<file path="config.mk">
export PLATFORM = ihp-sg13g2
export DESIGN_NAME = bus_arbiter
export DESIGN_NICKNAME = d
export VERILOG_FILES = /design/src/rtl/bus_pkg.sv /design/src/rtl/counter.sv /design/src/rtl/bus_arbiter.sv
export SDC_FILE = /design/constraint.sdc
export NUM_CORES = 1
export LEC_CHECK = 0
export BUFFER_PORTS_ARGS = -buffer_cell sg13g2_buf_2
export CORE_MARGIN = 20
export CORE_UTILIZATION = 35
export DETAILED_ROUTE_END_ITERATION = 7
export HOLD_SLACK_MARGIN = 0.12
export PLACE_DENSITY = 0.6
export RECOVER_POWER = 100
export SETUP_SLACK_MARGIN = 0.5
export SYNTH_ARGS = -nofsm -noshare
export SYNTH_HDL_FRONTEND = slang
export SYNTH_SLANG_ARGS = --single-unit
</file>
<file path="constraint.sdc">
create_clock -name CLK -period 0.9 [get_ports CLK]
set_input_delay 0.135 -clock CLK [delete_from_list [all_inputs] [get_ports CLK]]
set_output_delay 0.135 -clock CLK [all_outputs]
set_load 0.1 [all_outputs]
</file>
<file path="src/rtl/bus_pkg.sv">
// bus_pkg: FSM states, slave-ID width and master index shared by the bus arbiter.
package bus_pkg;
  typedef enum logic [1:0] {IDLE, ADDR, ACTIVE, RELEASE} state_e;
  localparam int SLV_ID_BITS = 2;
  typedef enum logic {M1, M2} mst_e;
endpackage

</file>
<file path="src/rtl/counter.sv">
// counter: up-counter with synchronous clear, used as the arbiter's grant timeout.
module counter #(
  parameter int WIDTH = 8
) (
  input  logic             clk,
  input  logic             rst_n,
  input  logic             rst,
  input  logic             incr,
  output logic [WIDTH-1:0] count
);
  always_ff @(posedge clk or negedge rst_n)
    if (!rst_n) count <= '0;
    else if (rst) count <= '0;
    else if (incr) count <= count + WIDTH'(1);
endmodule

</file>
<file path="src/rtl/bus_arbiter.sv">
// bus_arbiter: two-master, N-slave bus arbiter with serial slave-ID decode and grant timeout.
// Define ARB_ROUND_ROBIN_EN for round-robin tie-breaking; default build is fixed priority M1 > M2.
module bus_arbiter import bus_pkg::*; #(
  parameter int N_SLAVES    = 3,
  parameter int TIMEOUT_CYC = 255
) (
  input  logic                CLK,
  input  logic                RSTN,
  input  logic                M1_BREQ,
  input  logic                M2_BREQ,
  output logic                M1_BGRANT,
  output logic                M2_BGRANT,
  input  logic                M1_BUS_OUT,
  input  logic                M2_BUS_OUT,
  input  logic                M1_MVALID,
  input  logic                M2_MVALID,
  input  logic                M1_RW,
  input  logic                M2_RW,
  output logic                B_BUS_OUT,
  output logic                B_RW,
  output logic [N_SLAVES-1:0] AD_SEL,
  input  logic [N_SLAVES-1:0] S_ACK,
  input  logic [N_SLAVES-1:0] S_SBSY,
  input  logic [N_SLAVES-1:0] S_READY,
  input  logic [N_SLAVES-1:0] S_BUS_IN,
  output logic                B_ACK,
  output logic                B_SBSY,
  output logic                B_READY,
  output logic                B_BUS_IN,
  output logic                ARB_BUSY,
  output logic                ARB_ERR
);
  localparam int CW = $clog2(TIMEOUT_CYC + 1);
  localparam int NB = $clog2(SLV_ID_BITS + 1);
  state_e                 r_state, w_next;
  mst_e                   r_owner, w_owner, w_win;
  logic [SLV_ID_BITS-1:0] r_id, w_id;
  logic [NB-1:0]          r_nbits, w_nbits;
  logic                   r_err, w_err;
  logic [CW-1:0]          w_count;
  logic                   w_req_own, w_vld_own, w_bit_own, w_rw_own, w_held, w_act;

  assign w_req_own = r_owner == M2 ? M2_BREQ   : M1_BREQ;
  assign w_vld_own = r_owner == M2 ? M2_MVALID : M1_MVALID;
  assign w_bit_own = r_owner == M2 ? M2_BUS_OUT : M1_BUS_OUT;
  assign w_rw_own  = r_owner == M2 ? M2_RW     : M1_RW;

`ifdef ARB_ROUND_ROBIN_EN
  mst_e r_last;
  assign w_win = (M1_BREQ && M2_BREQ) ? (r_last == M1 ? M2 : M1) : (M1_BREQ ? M1 : M2);
  always_ff @(posedge CLK or negedge RSTN)
    if (!RSTN) r_last <= M2;
    else if (r_state == IDLE && (M1_BREQ || M2_BREQ)) r_last <= w_win;
`else
  assign w_win = M1_BREQ ? M1 : M2;
`endif

  counter #(.WIDTH(CW)) u_tmo (
    .clk   (CLK),
    .rst_n (RSTN),
    .rst   (!w_act),
    .incr  (w_act),
    .count (w_count)
  );

  always_comb begin
    w_next  = r_state;
    w_owner = r_owner;
    w_id    = r_id;
    w_nbits = r_nbits;
    w_err   = 1'b0;
    case (r_state)
      IDLE:
        if (M1_BREQ || M2_BREQ) begin
          w_next  = ADDR;
          w_owner = w_win;
          w_id    = '0;
          w_nbits = '0;
        end
      // Once all ID bits are in, one decode cycle picks ACTIVE or an error release.
      ADDR:
        if (r_nbits == NB'(SLV_ID_BITS)) begin
          w_next = int'(r_id) < N_SLAVES ? ACTIVE : RELEASE;
          w_err  = !(int'(r_id) < N_SLAVES);
        end else if (w_vld_own) begin
          w_id    = {w_bit_own, r_id[SLV_ID_BITS-1:1]};
          w_nbits = r_nbits + NB'(1);
        end
      // A dropped request takes precedence over a simultaneous timeout.
      ACTIVE:
        if (!w_req_own) w_next = RELEASE;
        else if (w_count == CW'(TIMEOUT_CYC - 1)) begin
          w_next = RELEASE;
          w_err  = 1'b1;
        end
      default: w_next = IDLE;
    endcase
  end

  always_ff @(posedge CLK or negedge RSTN)
    if (!RSTN) begin
      r_state <= IDLE;
      r_owner <= M1;
      r_id    <= '0;
      r_nbits <= '0;
      r_err   <= 1'b0;
    end else begin
      r_state <= w_next;
      r_owner <= w_owner;
      r_id    <= w_id;
      r_nbits <= w_nbits;
      r_err   <= w_err;
    end

  assign w_held    = r_state == ADDR || r_state == ACTIVE;
  assign w_act     = r_state == ACTIVE;
  assign M1_BGRANT = w_held && r_owner == M1;
  assign M2_BGRANT = w_held && r_owner == M2;
  assign B_BUS_OUT = w_held && w_bit_own;
  assign B_RW      = w_held && w_rw_own;
  assign AD_SEL    = w_act ? N_SLAVES'(1) << r_id : '0;
  assign B_ACK     = |(S_ACK & AD_SEL);
  assign B_SBSY    = |(S_SBSY & AD_SEL);
  assign B_READY   = |(S_READY & AD_SEL);
  assign B_BUS_IN  = |(S_BUS_IN & AD_SEL);
  assign ARB_BUSY  = r_state != IDLE;
  assign ARB_ERR   = r_err;
endmodule

</file>
<file path="ihp-sg13g2_excerpts/config.mk">
# Excerpt of ihp-sg13g2/config.mk
# The design's config.mk overrides what is set with ?=.
export DONT_USE_CELLS += \
sg13g2_lgcp_1 \
sg13g2_sighold \
sg13g2_slgcp_1 \
sg13g2_dfrbp_2
export IO_PLACER_V ?= Metal2
export IO_PLACER_H ?= Metal3
export MIN_ROUTING_LAYER    ?= Metal2
export MAX_ROUTING_LAYER    ?= Metal5
</file>
<file path="ihp-sg13g2_excerpts/tech.lef">
# Excerpt of ihp-sg13g2/lef/sg13g2_tech.lef
LAYER Metal1
  TYPE ROUTING ;
  DIRECTION HORIZONTAL ;
  PITCH 0.42 ;
  WIDTH 0.16 ;
END Metal1
LAYER Metal2
  TYPE ROUTING ;
  DIRECTION VERTICAL ;
  PITCH 0.48 ;
  WIDTH 0.20 ;
END Metal2
LAYER Metal3
  TYPE ROUTING ;
  DIRECTION HORIZONTAL ;
  PITCH 0.42 ;
  WIDTH 0.20 ;
END Metal3
LAYER Metal4
  TYPE ROUTING ;
  DIRECTION VERTICAL ;
  PITCH 0.48 ;
  WIDTH 0.20 ;
END Metal4
LAYER Metal5
  TYPE ROUTING ;
  DIRECTION HORIZONTAL ;
  PITCH 0.42 ;
  WIDTH 0.20 ;
END Metal5
# Excerpt of ihp-sg13g2/lef/sg13g2_stdcell.lef
SITE CoreSite
  CLASS CORE ;
  SIZE 0.48 BY 3.78 ;
END CoreSite
</file>
<file path="ihp-sg13g2_excerpts/setRC.tcl">
# Excerpt of ihp-sg13g2/setRC.tcl
# Resistance in kohm and capacitance in pF, per um of wire. Final timing uses extracted values instead.
set_layer_rc -layer Metal2 -resistance 2.53519E-03 -capacitance 1.69121E-04
set_layer_rc -layer Metal3 -resistance 1.54329E-03 -capacitance 1.82832E-04
set_layer_rc -layer Metal4 -resistance 6.31424E-04 -capacitance 1.66454E-04
set_layer_rc -layer Metal5 -resistance 6.84051E-04 -capacitance 8.57431E-05
set_wire_rc -signal -resistance 2.07259E-03 -capacitance 1.73072E-04
set_wire_rc -clock -resistance 2.48603E-03 -capacitance 1.44812E-04
</file>
<file path="ihp-sg13g2_excerpts/cells.lib">
/* Parts of the Liberty data used for synthesis and timing (excerpt, values as in the source). It
   holds, for a selection of cell families, the type with the most total area after synthesis of run
   1. Some cells of the worst setup path after synthesis of run 1 are included. Delay tables are
   given for some arcs of that path, cut to the rows and columns near its slews and loads. Further
   tables are examples, with their first few index points only. Other cells, attributes and tables
   are omitted. */
/* ihp-sg13g2/lib/sg13g2_stdcell_typ_1p20V_25C.lib */
library (sg13g2_stdcell_typ_1p20V_25C) {
  delay_model : table_lookup;
  capacitive_load_unit (1,pf);
  leakage_power_unit : "1pW";
  time_unit : "1ns";
  voltage_unit : "1V";
  nom_temperature : 25;
  nom_voltage : 1.2;
  operating_conditions (sg13g2_stdcell_typ_1p20V_25C) {
    process : 1;
    temperature : 25;
    voltage : 1.2;
  }
  power_lut_template (POWER_7x7ds1) {
    variable_1 : input_transition_time;
    variable_2 : total_output_net_capacitance;
  }
  lu_table_template (TIMING_DELAY_7x7ds1) {
    variable_1 : input_net_transition;
    variable_2 : total_output_net_capacitance;
  }
  power_lut_template (passive_POWER_7x1ds1) {
    variable_1 : input_transition_time;
  }
  cell (sg13g2_buf_2) {
    area : 9.072;
    pin (X) {
      direction : "output";
      function : "A";
      timing () {
        related_pin : "A";
        timing_sense : positive_unate;
        timing_type : combinational;
        cell_fall (TIMING_DELAY_7x7ds1) {
          index_1 ("0.0186, 0.0966, 0.174");
          index_2 ("0.001, 0.0468");
          values ( \
            "0.0610477, 0.122568", \
            "0.0973287, 0.160149", \
            "0.121182, 0.185907" \
          );
        }
      }
    }
    pin (A) {
      direction : "input";
      capacitance : 0.00261926;
    }
  }
  cell (sg13g2_dfrbpq_1) {
    area : 48.9888;
    cell_leakage_power : 510.516;
    pin (Q) {
      direction : "output";
      function : "IQ";
      timing () {
        related_pin : "CLK";
        timing_sense : non_unate;
        timing_type : rising_edge;
        cell_fall (TIMING_DELAY_7x7ds1) {
          index_1 ("0.0186, 0.0966, 0.174");
          index_2 ("0.001, 0.0234");
          values ( \
            "0.154285, 0.209118", \
            "0.191894, 0.246853", \
            "0.217177, 0.272107" \
          );
        }
      }
    }
    pin (CLK) {
      direction : "input";
      capacitance : 0.00276968;
      internal_power () {
        rise_power (passive_POWER_7x1ds1) {
          index_1 ("0.0186, 0.0966");
          values ( \
            "0.0110468, 0.0106605" \
          );
        }
      }
    }
    pin (D) {
      direction : "input";
      capacitance : 0.00141962;
    }
    pin (RESET_B) {
      direction : "input";
      capacitance : 0.00508666;
    }
    ff (IQ,IQN) {
      clear : "RESET_B'";
      clocked_on : "CLK";
      next_state : "D";
    }
  }
  cell (sg13g2_mux2_1) {
    area : 18.144;
    cell_leakage_power : 246.339;
    pin (X) {
      direction : "output";
      function : "(!S*A0)+(S*A1)";
      internal_power () {
        related_pin : "S";
        rise_power (POWER_7x7ds1) {
          index_1 ("0.0186, 0.0966");
          index_2 ("0.001, 0.0234");
          values ( \
            "0.00907677, 0.00945737", \
            "0.00898543, 0.00934673" \
          );
        }
      }
    }
    pin (A0) {
      direction : "input";
      capacitance : 0.00278055;
    }
    pin (A1) {
      direction : "input";
      capacitance : 0.00288461;
    }
    pin (S) {
      direction : "input";
      capacitance : 0.00505031;
    }
  }
  cell (sg13g2_nand2b_1) {
    area : 9.072;
    pin (Y) {
      direction : "output";
      function : "!(!A_N*B)";
      timing () {
        related_pin : "A_N";
        timing_sense : positive_unate;
        timing_type : combinational;
        cell_fall (TIMING_DELAY_7x7ds1) {
          index_1 ("0.0186, 0.0966");
          index_2 ("0.001, 0.0234");
          values ( \
            "0.0626503, 0.158686", \
            "0.0948581, 0.191487" \
          );
        }
      }
    }
    pin (A_N) {
      direction : "input";
      capacitance : 0.00224218;
    }
    pin (B) {
      direction : "input";
      capacitance : 0.00302537;
    }
  }
  cell (sg13g2_nor2_1) {
    area : 7.2576;
    cell_leakage_power : 82.9235;
    pin (Y) {
      direction : "output";
      function : "!(A+B)";
    }
    pin (A) {
      direction : "input";
      capacitance : 0.00304068;
    }
    pin (B) {
      direction : "input";
      capacitance : 0.00291906;
    }
  }
  cell (sg13g2_nor3_1) {
    area : 9.072;
    pin (Y) {
      direction : "output";
      function : "!(A+B+C)";
      timing () {
        related_pin : "C";
        timing_sense : negative_unate;
        timing_type : combinational;
        cell_rise (TIMING_DELAY_7x7ds1) {
          index_1 ("0.0186, 0.0966");
          index_2 ("0.0648, 0.108, 0.18");
          values ( \
            "0.618077, 0.995398, 1.62475", \
            "0.648649, 1.02742, 1.6559" \
          );
        }
      }
    }
    pin (A) {
      direction : "input";
      capacitance : 0.00301098;
    }
    pin (B) {
      direction : "input";
      capacitance : 0.00302226;
    }
    pin (C) {
      direction : "input";
      capacitance : 0.00289876;
    }
  }
}
</file>
# Cells and area after synthesis of run 1, for the excerpt's cell types

Cells by type:

| library cell     | number | total area (µm²) |
|---|---|---|
| dfrbpq_1         | 16     | 783.8 |
| mux2_1           | 9      | 163.3 |
| nor2_1           | 14     | 101.6 |
| nand2b_1         | 4      | 36.3 |
| buf_2            | 3      | 27.2 |
| nor3_1           | 2      | 18.1 |
| other types (18) | 63     | 656.5 |
| all cells        | 111    | 1786.9 |

# Worst setup path after synthesis of run 1, arc by arc

OpenSTA, ideal clock, no wires.

Path kind: flip-flop to output port
Clock arrival at the launching flip-flop: 0.0000 ns

Arcs:

| library cell | pins     | edges        | input slew (ns) | fanout | load capacitance (pF) | arc delay (ns) |
|---|---|---|---|---|---|---|
| dfrbpq_1     | CLK to Q | rise to fall | 0.0000          | 6      | 0.0165                | 0.1832 |
| nand2b_1     | A_N to Y | fall to fall | 0.0589          | 1      | 0.0026                | 0.0861 |
| buf_2        | A to X   | fall to fall | 0.0375          | 9      | 0.0258                | 0.1033 |
| nor3_1       | C to Y   | fall to rise | 0.0520          | 1      | 0.1000                | 0.9391 |

Data arrival time: 1.3116 ns
Data required time: 0.7650 ns
Path slack: -0.5466 ns

==> run_results.csv, run 1 <==
group,metric,value,unit
worst_setup_path,cp-start-kind,"register",
sta,fin_ws,-0.1592,ns
route,metal4WireLength,65,um
final_layout,layout-drive-gt1-share,47.22,%
yosys,ys_seq_area_share,43.86,%
sta,report.final.hold_viol_count,0,
placed_design,place.port_buffers,34,
worst_setup_path,crit_type,"register to output pin",
global_routing,globalRoute.totalOverflow,0,
run_status,failed_checks,"negative setup slack",
route,routed_wire_length_per_instance,26.21,um
sta,period_share,117.7,%
floorplan,initial_utilization,36.97,%
final_layout,stdcell_count,180,
global_routing,grt_util_all_layers,5.288,%
sta,max_freq,944.1,MHz
clocking,clockBufferDepth,2,
global_routing,first_global_vias,1042,
floorplan,tap-cell-count,0,
yosys,syn_nets,133,
power_and_ir_drop,power_leakage,143.0,nW
route,antenna_left,0,
yosys,ys_warn_count,1,
worst_setup_path,worst-endpoint-required,0.76,ns
floorplan,core_rows,18,
route,routed-wl-metal3,2000,um
sta,setup-violations-final,21,
placed_design,post-place-cells,154,
route,drt-total-wl,4717,um
route,dr.first_iter.drc_count,48,
power_and_ir_drop,power-per-cell-area,1546,nW/um2
worst_setup_path,setup.worst_path.end_class,"output pin",
yosys,cells_after_synth,111,
worst_setup_path,crit_path_max_fanout,7,
final_layout,antennaDiodeCount,0,
floorplan,die_width,111.5,um
floorplan,fp.coreArea,4834,um2
clocking,cts-root-buf,"buf_4",
placed_design,place.detailed.hpwl,3231,um
clocking,tritoncts.num_buffers,5,
clocking,clkTransAtPathRegs,0.04,ns
global_routing,grt_first_pass_wirelength,7005,um
sta,setup_repair_after_global_routing_missed_its_margin,"true",
sta,tightestPinTransition,0.2147,ns
final_layout,syn_to_final_growth,78.27,%
final_layout,final_nets,201,
hold_path,hold_path.class,"primary input to register",
global_routing,antenna_found_initial,0,
route,detail_route.drc_violations,0,
sta,fanout_violations,0,
route,top_layer_in_use,"Metal4",
global_routing,pin_count_of_the_biggest_net_entering_global_routing,9,
worst_setup_path,critical_path_arrival,0.92,ns
floorplan,io_pins,35,
run_status,status,"finished with violations",
yosys,yosys_register_bits,16,
route,detailed_router_iteration_count_before_antenna_repair,4,
yosys,avgSynthCellArea,16.10,um2
clocking,cts.htree.levels,2,
clocking,clock_sinks,16,
sta,report.final.slew_viol_count,0,
flow_run,max-cap-violations,0,
placed_design,gp_routability_congestion,0.5927,
route,detail_route.vias_per_cell,5.661,
route,wl_metal2,2650,um
yosys,post_synth_instance_area,1787,um2
sta,timing.final.crit_period,1.059,ns
sta,fin_hold_ws,0.1060,ns
clocking,worst_skew_pair.late_latency,0.18,ns
floorplan,die-area,12420,um2
sta,fin_skew,0.005825,ns
power_and_ir_drop,peakVddDrop,9.168,mV
floorplan,die_y,111.5,um
sta,slew_headroom,91.44,%
clocking,clock_tree_from_tritoncts,"built",
route,dr_total_vias,1019,
yosys,yosys.cell_types.count,24,
-- through the flow --
stage / total power, W / setup WS, ns / instance area, um2 / utilization [%] / setup TNS [ns]
3_3_place_gp: 0.003459 / 0.01366 / 2605 / 53.90 / 0
3_5_place_dp: 0.003494 / -0.04134 / 2605 / 53.90 / -0.05838
6_report: 0.004926 / -0.1592 / 3186 / 65.92 / -1.909
2_1_floorplan: 0.002622 / -0.2498 / 1860 / - / -1.005
5_1_grt: 0.005088 / -0.1981 / 3186 / 65.92 / -2.811
4_1_cts: 0.004496 / -0.1724 / 3016 / 62.39 / -1.856
-- area by class of cell --
type / instances / area [um2]
Inverter: 5 / 41.73
Multi-Input combinational cell: 86 / 997.9
Fill cell: 227 / 1647
Timing Repair Buffer: 65 / 1259
Sequential cell: 16 / 792.9
Clock buffer: 8 / 94.35
-- cells in the final DEF (no fill, tap or decap), types with 5 or more instances in the layout --
| cell | Yosys | routed |
|---|---|---|
| buf_2 | 3 | 25 |
| buf_1 | 0 | 17 |
| buf_16 | 0 | 15 |
| dfrbpq_1 | 16 | 11 |
| buf_8 | 1 | 10 |
| nor2_1 | 14 | 9 |
| mux2_1 | 9 | 9 |
| o21ai_1 | 8 | 8 |
| a22oi_1 | 7 | 7 |
| and2_1 | 9 | 6 |
| buf_4 | 0 | 6 |
| nor2_2 | 0 | 5 |
| nand2_1 | 6 | 5 |
| dfrbpq_2 | 0 | 5 |
-- where the power goes --
group | internal [W] | switching [W]
registers | 0.00119 | 0.000126
clock network | 0.000241 | 0.000174
logic | 0.00176 | 0.00143
-- synth_stat cells --
cell | n | share of area [%]
nor2b_1 | 3 | 1.5
mux2_1 | 9 | 9.1
buf_2 | 3 | 1.5
mux2_2 | 3 | 3.4
nor3_1 | 2 | 1.0
a22oi_1 | 7 | 4.2
nand4_1 | 3 | 1.8
and2_1 | 9 | 4.6
dfrbpq_1 | 16 | 44
and4_1 | 2 | 1.6
nor2_1 | 14 | 5.7
o21ai_1 | 8 | 4.1
buf_8 | 1 | 1.3
a21oi_1 | 4 | 2.0
xnor2_1 | 2 | 1.6
or2_1 | 1 | 0.51
or4_1 | 1 | 0.81
inv_1 | 5 | 1.5
nand2_1 | 6 | 2.4
nand2b_1 | 4 | 2.0
xor2_1 | 2 | 1.6
nor2b_2 | 1 | 0.71
nand3_1 | 3 | 1.5
and3_1 | 2 | 1.4
-- flip-flops by register name (all words and copies together) (netlist names) --
signal       flops
r_id             2
r_owner          1
u_tmo.count      8
ARB_ERR          1
r_state          2
r_nbits          2
-- critical path, cell delays in order, from the launching register on --
cell and delay [ns]:
dfrbpq_2 0.24, mux2_1 0.19, a22oi_1 0.12, nor2_2 0.09
buf_16 0.10
-- routing by layer --
layer   GRT usage, %  vias up
Metal1             -      538
Metal3         8.086        9
Metal5             0        -
Metal2         13.84      472
Metal4             0        0
-- repair_timing --
action / in CTS / in global routing
endpoints found under the setup margin: 29 / 29
pin swaps: 17 / 8
setup buffers: 13 / 5
gates resized for setup: 25 / 15
hold endpoints to repair: 1 / 1
-- cells by family after synthesis --
logic type / after synthesis / synth area share (%)
compound gates: 19 / 10.34
buf+inv: 9 / 4.366
xor+xnor: 4 / 3.249
mux: 12 / 12.49
simple gates: 51 / 25.69
flops: 16 / 43.86
-- final timing paths --
check                                    start        endpoint  slack (ns)  cells past startpoint
worst max-delay path                   r_id[0]           B_ACK       -0.16                      4
worst min-delay path                   M1_BREQ         r_owner        0.11                      2
worst max register to register      r_state[0]      r_nbits[1]       -0.08                      6
max in group asynchronous                 RSTN  u_tmo.count[1]        0.37                      2
min in group asynchronous                 RSTN      r_state[1]        0.24                      1
worst min register to register  u_tmo.count[0]  u_tmo.count[0]        0.29                      1
Note: power is estimated with default switching activity, not from simulation.
==> run 2: changes to the inputs <==
RECOVER_POWER = 50   (was 100)
==> run 2 against run 1 <==
  * Via count is the same
  * Clock power hardly changed
  * Highest routed layer unchanged
  * Clock skew barely moved
  * The flow still finishes with violations (negative setup slack)
  * Routed wire length unchanged
  * Utilization about the same
  * Global-route usage unchanged
  * Cell area about the same
==> run_results.csv, run 2 (synthesis gave the netlist of run 1 again) <==
group,metric,value,unit
run_status,status,"finished with violations",
run_status,failed_checks,"negative setup slack",
clocking,cts-root-buf,"buf_4",
sta,setup-violations-final,21,
power_and_ir_drop,power_leakage,143.1,nW
final_layout,antennaDiodeCount,0,
global_routing,antenna_found_initial,0,
sta,period_share,117.7,%
clocking,cts.htree.levels,2,
sta,max_freq,944.1,MHz
sta,tightestPinTransition,0.2147,ns
sta,slew_headroom,91.44,%
hold_path,min_from,"M1_BREQ",
final_layout,layout_common_cells,"buf_2 (25), buf_1 (17), buf_16 (15), buf_8 (10), dfrbpq_1 (10)",
final_layout,most_frequent_standard_cell_in_the_layout_excluding_fill_and_tap_cells,"buf_2",
worst_setup_path,worst-endpoint-required,0.76,ns
route,antenna_left,0,
sta,fin_ws,-0.1592,ns
final_layout,layout.filler_cells,226,
worst_setup_path,reg2reg_depth,6,
global_routing,globalRoute.totalOverflow,0,
final_layout,layout-drive-gt1-share,47.78,%
worst_setup_path,crit_path_max_fanout,7,
clocking,worst_skew_pair.late_latency,0.18,ns
clocking,clkTransAtPathRegs,0.04,ns
placed_design,place.port_buffers,34,
clocking,clockBufferDepth,2,
clocking,clock_sinks,16,
route,detail_route.vias_per_cell,5.661,
route,dr.first_iter.drc_count,48,
worst_setup_path,timing.rr.start,"r_state[0]",
global_routing,pin_count_of_the_biggest_net_entering_global_routing,9,
worst_setup_path,setup.worst_path.end_class,"output pin",
power_and_ir_drop,peakVddDrop,9.168,mV
power_and_ir_drop,power-per-cell-area,1545,nW/um2
route,detailed_router_iteration_count_before_antenna_repair,4,
floorplan,tap-cell-count,0,
final_layout,final_nets,201,
floorplan,io_pins,35,
sta,report.final.slew_viol_count,0,
route,dr_total_vias,1019,
sta,timing.final.crit_period,1.059,ns
floorplan,die-area,12420,um2
sta,setup_total_negative_slack,-1.909,ns
placed_design,gp_routability_congestion,0.5927,
final_layout,top_register,"u_tmo.count",
global_routing,grt_util_all_layers,5.288,%
final_layout,post-route-util,65.95,%
hold_path,hold_path.class,"primary input to register",
route,routed_wire_length_per_instance,26.21,um
hold_path,hold-path-endpoint,"r_owner",
worst_setup_path,crit_type,"register to output pin",
sta,setup_repair_after_global_routing_missed_its_margin,"true",
floorplan,die_y,111.5,um
flow_run,max-cap-violations,0,
clocking,tritoncts.num_buffers,5,
sta,fin_skew,0.005834,ns
hold_path,hold-path-cell-count,2,
route,detail_route.drc_violations,0,
worst_setup_path,critical_path_arrival,0.92,ns
floorplan,initial_utilization,36.97,%
placed_design,place.detailed.hpwl,3231,um
worst_setup_path,cp-start-kind,"register",
floorplan,fp.coreArea,4834,um2
floorplan,core_rows,18,
worst_setup_path,r2r_path_end,"r_nbits[1]",
route,drt-total-wl,4717,um
placed_design,worst_slack_placed,-0.04134,ns
sta,fanout_violations,0,
clocking,clock_tree_from_tritoncts,"built",
global_routing,grt_first_pass_wirelength,7005,um
worst_setup_path,regToRegSetupSlack,-0.08,ns
sta,report.final.hold_viol_count,0,
floorplan,die_width,111.5,um
final_layout,largest_register_ffs,8,
global_routing,first_global_vias,1042,
final_layout,syn_to_final_growth,78.38,%
## run 2: how the worst max path moves through the flow
stage	from	endpoint	slack, ns	depth (start not counted)
6_report	r_id[0]	B_ACK	-0.16	4
4_1_cts	r_id[0]	B_ACK	-0.17	4
2_1_floorplan	r_state[0]	B_RW	-0.25	3
5_1_grt	r_state[0]	B_RW	-0.20	4
3_3_place_gp	r_id[0]	B_SBSY	0.01	4
3_5_place_dp	r_id[0]	B_ACK	-0.04	4
## run 2: area by class of cell
| cell class | count | area (um2) | share of cell area, % |
|---|---|---|---|
| Multi-Input combinational cell | 86 | 997.9 | 31.30 |
| Sequential cell | 16 | 794.7 | 24.93 |
| Inverter | 5 | 41.73 | 1.309 |
| Timing Repair Buffer | 65 | 1259 | 39.50 |
| Clock buffer | 8 | 94.35 | 2.960 |
## run 2: critical path, stage by stage, from the launching register on
cell	delay, ns
dfrbpq_2	0.24
mux2_1	0.19
a22oi_1	0.12
nor2_2	0.09
buf_16	0.10
## run 2: through the flow
stage          instances  hold slack (ns)  cell area [um2]  power [W]
3_3_place_gp         154           0.2752             2605   0.003459
2_1_floorplan        111           0.2065             1860   0.002622
4_1_cts              175          0.09905             3016   0.004496
3_5_place_dp         154           0.2825             2605   0.003494
6_report             180           0.1060             3188   0.004926
5_1_grt              180          0.09495             3188   0.005088
## run 2: repair_timing
item | in CTS | in global routing
gates resized for setup | 25 | 15
setup buffers | 13 | 5
pin swaps | 17 | 8
hold endpoints to repair | 1 | 1
setup endpoints to repair | 29 | 29
## run 2: report_power, final
part	switching (W)	internal (W)	total (W)
Sequential	0.000126	0.00120	0.00132
Clock	0.000174	0.000241	0.000415
Combinational	0.00143	0.00176	0.00319
## run 2: per-layer routing
metal | GRT usage (%) | wire length (um) | up-vias | share of wire, %
Metal1 | - | - | 538 | -
Metal4 | 0 | 65 | 0 | 1.4
Metal5 | 0 | 0 | - | 0
Metal2 | 13.84 | 2651 | 472 | 56
Metal3 | 8.086 | 2000 | 9 | 42
==> run 3: changes to the inputs <==
CORE_UTILIZATION = 40   (was 35)
GPL_ROUTABILITY_DRIVEN = 0   (was unset)
PLACE_DENSITY = unset   (was 0.6)
==> run 3 against run 2 <==
  * The run still ends with negative setup slack unresolved
  * Clock skew down 0.0012 ns
  * Largest power group unchanged
  * Clock-buffer cell count unchanged
  * Cell count up 5.6%
==> run_results.csv, run 3 (synthesis gave the netlist of run 1 again) <==
group,metric,value,unit
route,drt-total-wl,4560,um
global_routing,antenna_found_initial,0,
floorplan,tap-cell-count,0,
worst_setup_path,r2r_path_end,"r_nbits[0]",
final_layout,stdcell_count,190,
worst_setup_path,reg2reg_depth,7,
floorplan,fp.coreArea,4006,um2
global_routing,globalRoute.totalOverflow,0,
sta,slew_headroom,89.87,%
global_routing,first_global_vias,1035,
route,dr_total_vias,1099,
clocking,cts.htree.levels,2,
final_layout,layout_common_cells,"buf_2 (35), buf_1 (27), buf_16 (11), buf_8 (10)",
worst_setup_path,critical_path_arrival,0.94,ns
sta,setup-violations-final,16,
global_routing,grt_first_pass_wirelength,6393,um
placed_design,place.port_buffers,34,
global_routing,pin_count_of_the_biggest_net_entering_global_routing,9,
sta,period_share,119.8,%
placed_design,worst_slack_placed,-0.02328,ns
sta,setup_total_negative_slack,-1.704,ns
final_layout,most_frequent_standard_cell_in_the_layout_excluding_fill_and_tap_cells,"buf_2",
worst_setup_path,timing.rr.start,"r_state[0]",
worst_setup_path,crit_path_max_fanout,7,
final_layout,antennaDiodeCount,0,
final_layout,layout-drive-gt1-share,48.95,%
worst_setup_path,worst-path-stages,5,
sta,fanout_violations,0,
worst_setup_path,endpoint,"B_READY",
route,routed_wire_length_per_instance,24.00,um
sta,setup_repair_after_global_routing_missed_its_margin,"true",
placed_design,place.detailed.hpwl,3168,um
global_routing,grt_util_all_layers,5.339,%
clocking,clkTransAtPathRegs,0.05,ns
route,detail_route.vias_per_cell,5.784,
route,dr.first_iter.drc_count,52,
clocking,clock_tree_from_tritoncts,"built",
worst_setup_path,critPathMaxStageDelay,0.21,ns
run_status,status,"finished with violations",
power_and_ir_drop,peakVddDrop,18.12,mV
floorplan,die-area,11410,um2
route,antenna_left,0,
clocking,tritoncts.num_buffers,5,
hold_path,hold_path.class,"primary input to register",
sta,report.final.hold_viol_count,0,
final_layout,syn_to_final_growth,73.30,%
clocking,worst_skew_pair.late_latency,0.19,ns
worst_setup_path,cp-start-kind,"register",
worst_setup_path,setup.worst_path.end_class,"output pin",
clocking,cts-root-buf,"buf_2",
worst_setup_path,critPathSlowestCell,"dfrbpq_2",
floorplan,die_width,106.8,um
route,detail_route.drc_violations,0,
floorplan,io_pins,35,
clocking,clock_sinks,16,
sta,fin_skew,0.004641,ns
sta,tightestPinTransition,0.2539,ns
route,detailed_router_iteration_count_before_antenna_repair,4,
floorplan,initial_utilization,44.61,%
sta,timing.final.crit_period,1.078,ns
placed_design,post-place-cells,151,
worst_setup_path,cp_top_family,"buffers and inverters",
sta,report.final.slew_viol_count,0,
worst_setup_path,critPathLaunch,"r_state[0]",
power_and_ir_drop,power-per-cell-area,1392,nW/um2
sta,max_freq,927.5,MHz
power_and_ir_drop,power_leakage,94.79,nW
worst_setup_path,cell_chain_critical_path,"nand2b_2, buf_8, buf_2, nor2_2, buf_16",
floorplan,die_y,106.8,um
sta,fin_ws,-0.1782,ns
floorplan,core_rows,16,
run_status,failed_checks,"negative setup slack",
final_layout,final_nets,211,
worst_setup_path,crit_type,"register to output pin",
flow_run,max-cap-violations,0,
clocking,clockBufferDepth,2,
final_layout,largest_register_ffs,8,
worst_setup_path,worst-endpoint-required,0.76,ns
final_layout,top_register,"u_tmo.count",
worst_setup_path,combined_buffer_and_inverter_count_along_the_critical_path,3,
worst_setup_path,regToRegSetupSlack,-0.04,ns
[run 3: changes by cell type in the layout (fill, tap and decap cells not counted), sizes merged]
cell,delta
buf,+10
[run 3: routing by layer]
metal | share of wire [%] | routed length (um) | global-route usage [%]
Metal3 | 45 | 2033 | 8.518
Metal2 | 50 | 2294 | 13.19
Metal4 | 5.1 | 233 | 0.2612
Metal5 | 0 | 0 | 0
[run 3: worst min path at each step]
stage | start | to | cells after the start
final | M1_BREQ | r_owner | 2
after global placement | u_tmo.count[0] | u_tmo.count[0] | 1
after global routing | M1_BREQ | r_owner | 2
after floorplan | M1_BREQ | r_owner | 1
after CTS | M1_BREQ | r_owner | 2
after detailed placement | u_tmo.count[0] | u_tmo.count[0] | 1
[run 3: what timing repair did]
item,in CTS,in global routing
endpoints found under the hold margin,2,2
setup buffers,17,14
gates resized for setup,19,28
pin swaps,8,12
endpoints found under the setup margin,29,29
[run 3: through the flow]
step           utilization (%)  hold WS (ns)  instance area [um2]  total power (W)
2_1_floorplan                -        0.2065                 1860         0.002622
3_3_place_gp             63.54        0.2771                 2546         0.003296
3_5_place_dp             63.54        0.2845                 2546         0.003326
4_1_cts                  71.24       0.09789                 2854         0.003942
5_1_grt                  77.31        0.1007                 3097         0.004497
6_report                 77.31        0.1169                 3097         0.004312
[run 3: layout make-up]
class | instances | area [um2]
timing repair buffer | 75 | 1181
fill | 152 | 909.0
inverter | 5 | 34.47
clock buffer | 8 | 67.13
multi-input combinational | 86 | 1014
sequential | 16 | 800.2
[run 3: power breakdown]
part | switching, W | total, W | internal, W
clock network | 0.000163 | 0.000310 | 0.000147
registers | 0.000108 | 0.00130 | 0.00119
logic | 0.00134 | 0.00270 | 0.00136
[run 3: worst reg2reg max path: stages (launching register included)]
cell and delay [ns]:
dfrbpq_2 0.21, buf_8 0.09, buf_8 0.07, nor2_2 0.09, buf_1 0.10, buf_1 0.07, a22oi_1 0.06, mux2_1 0.13
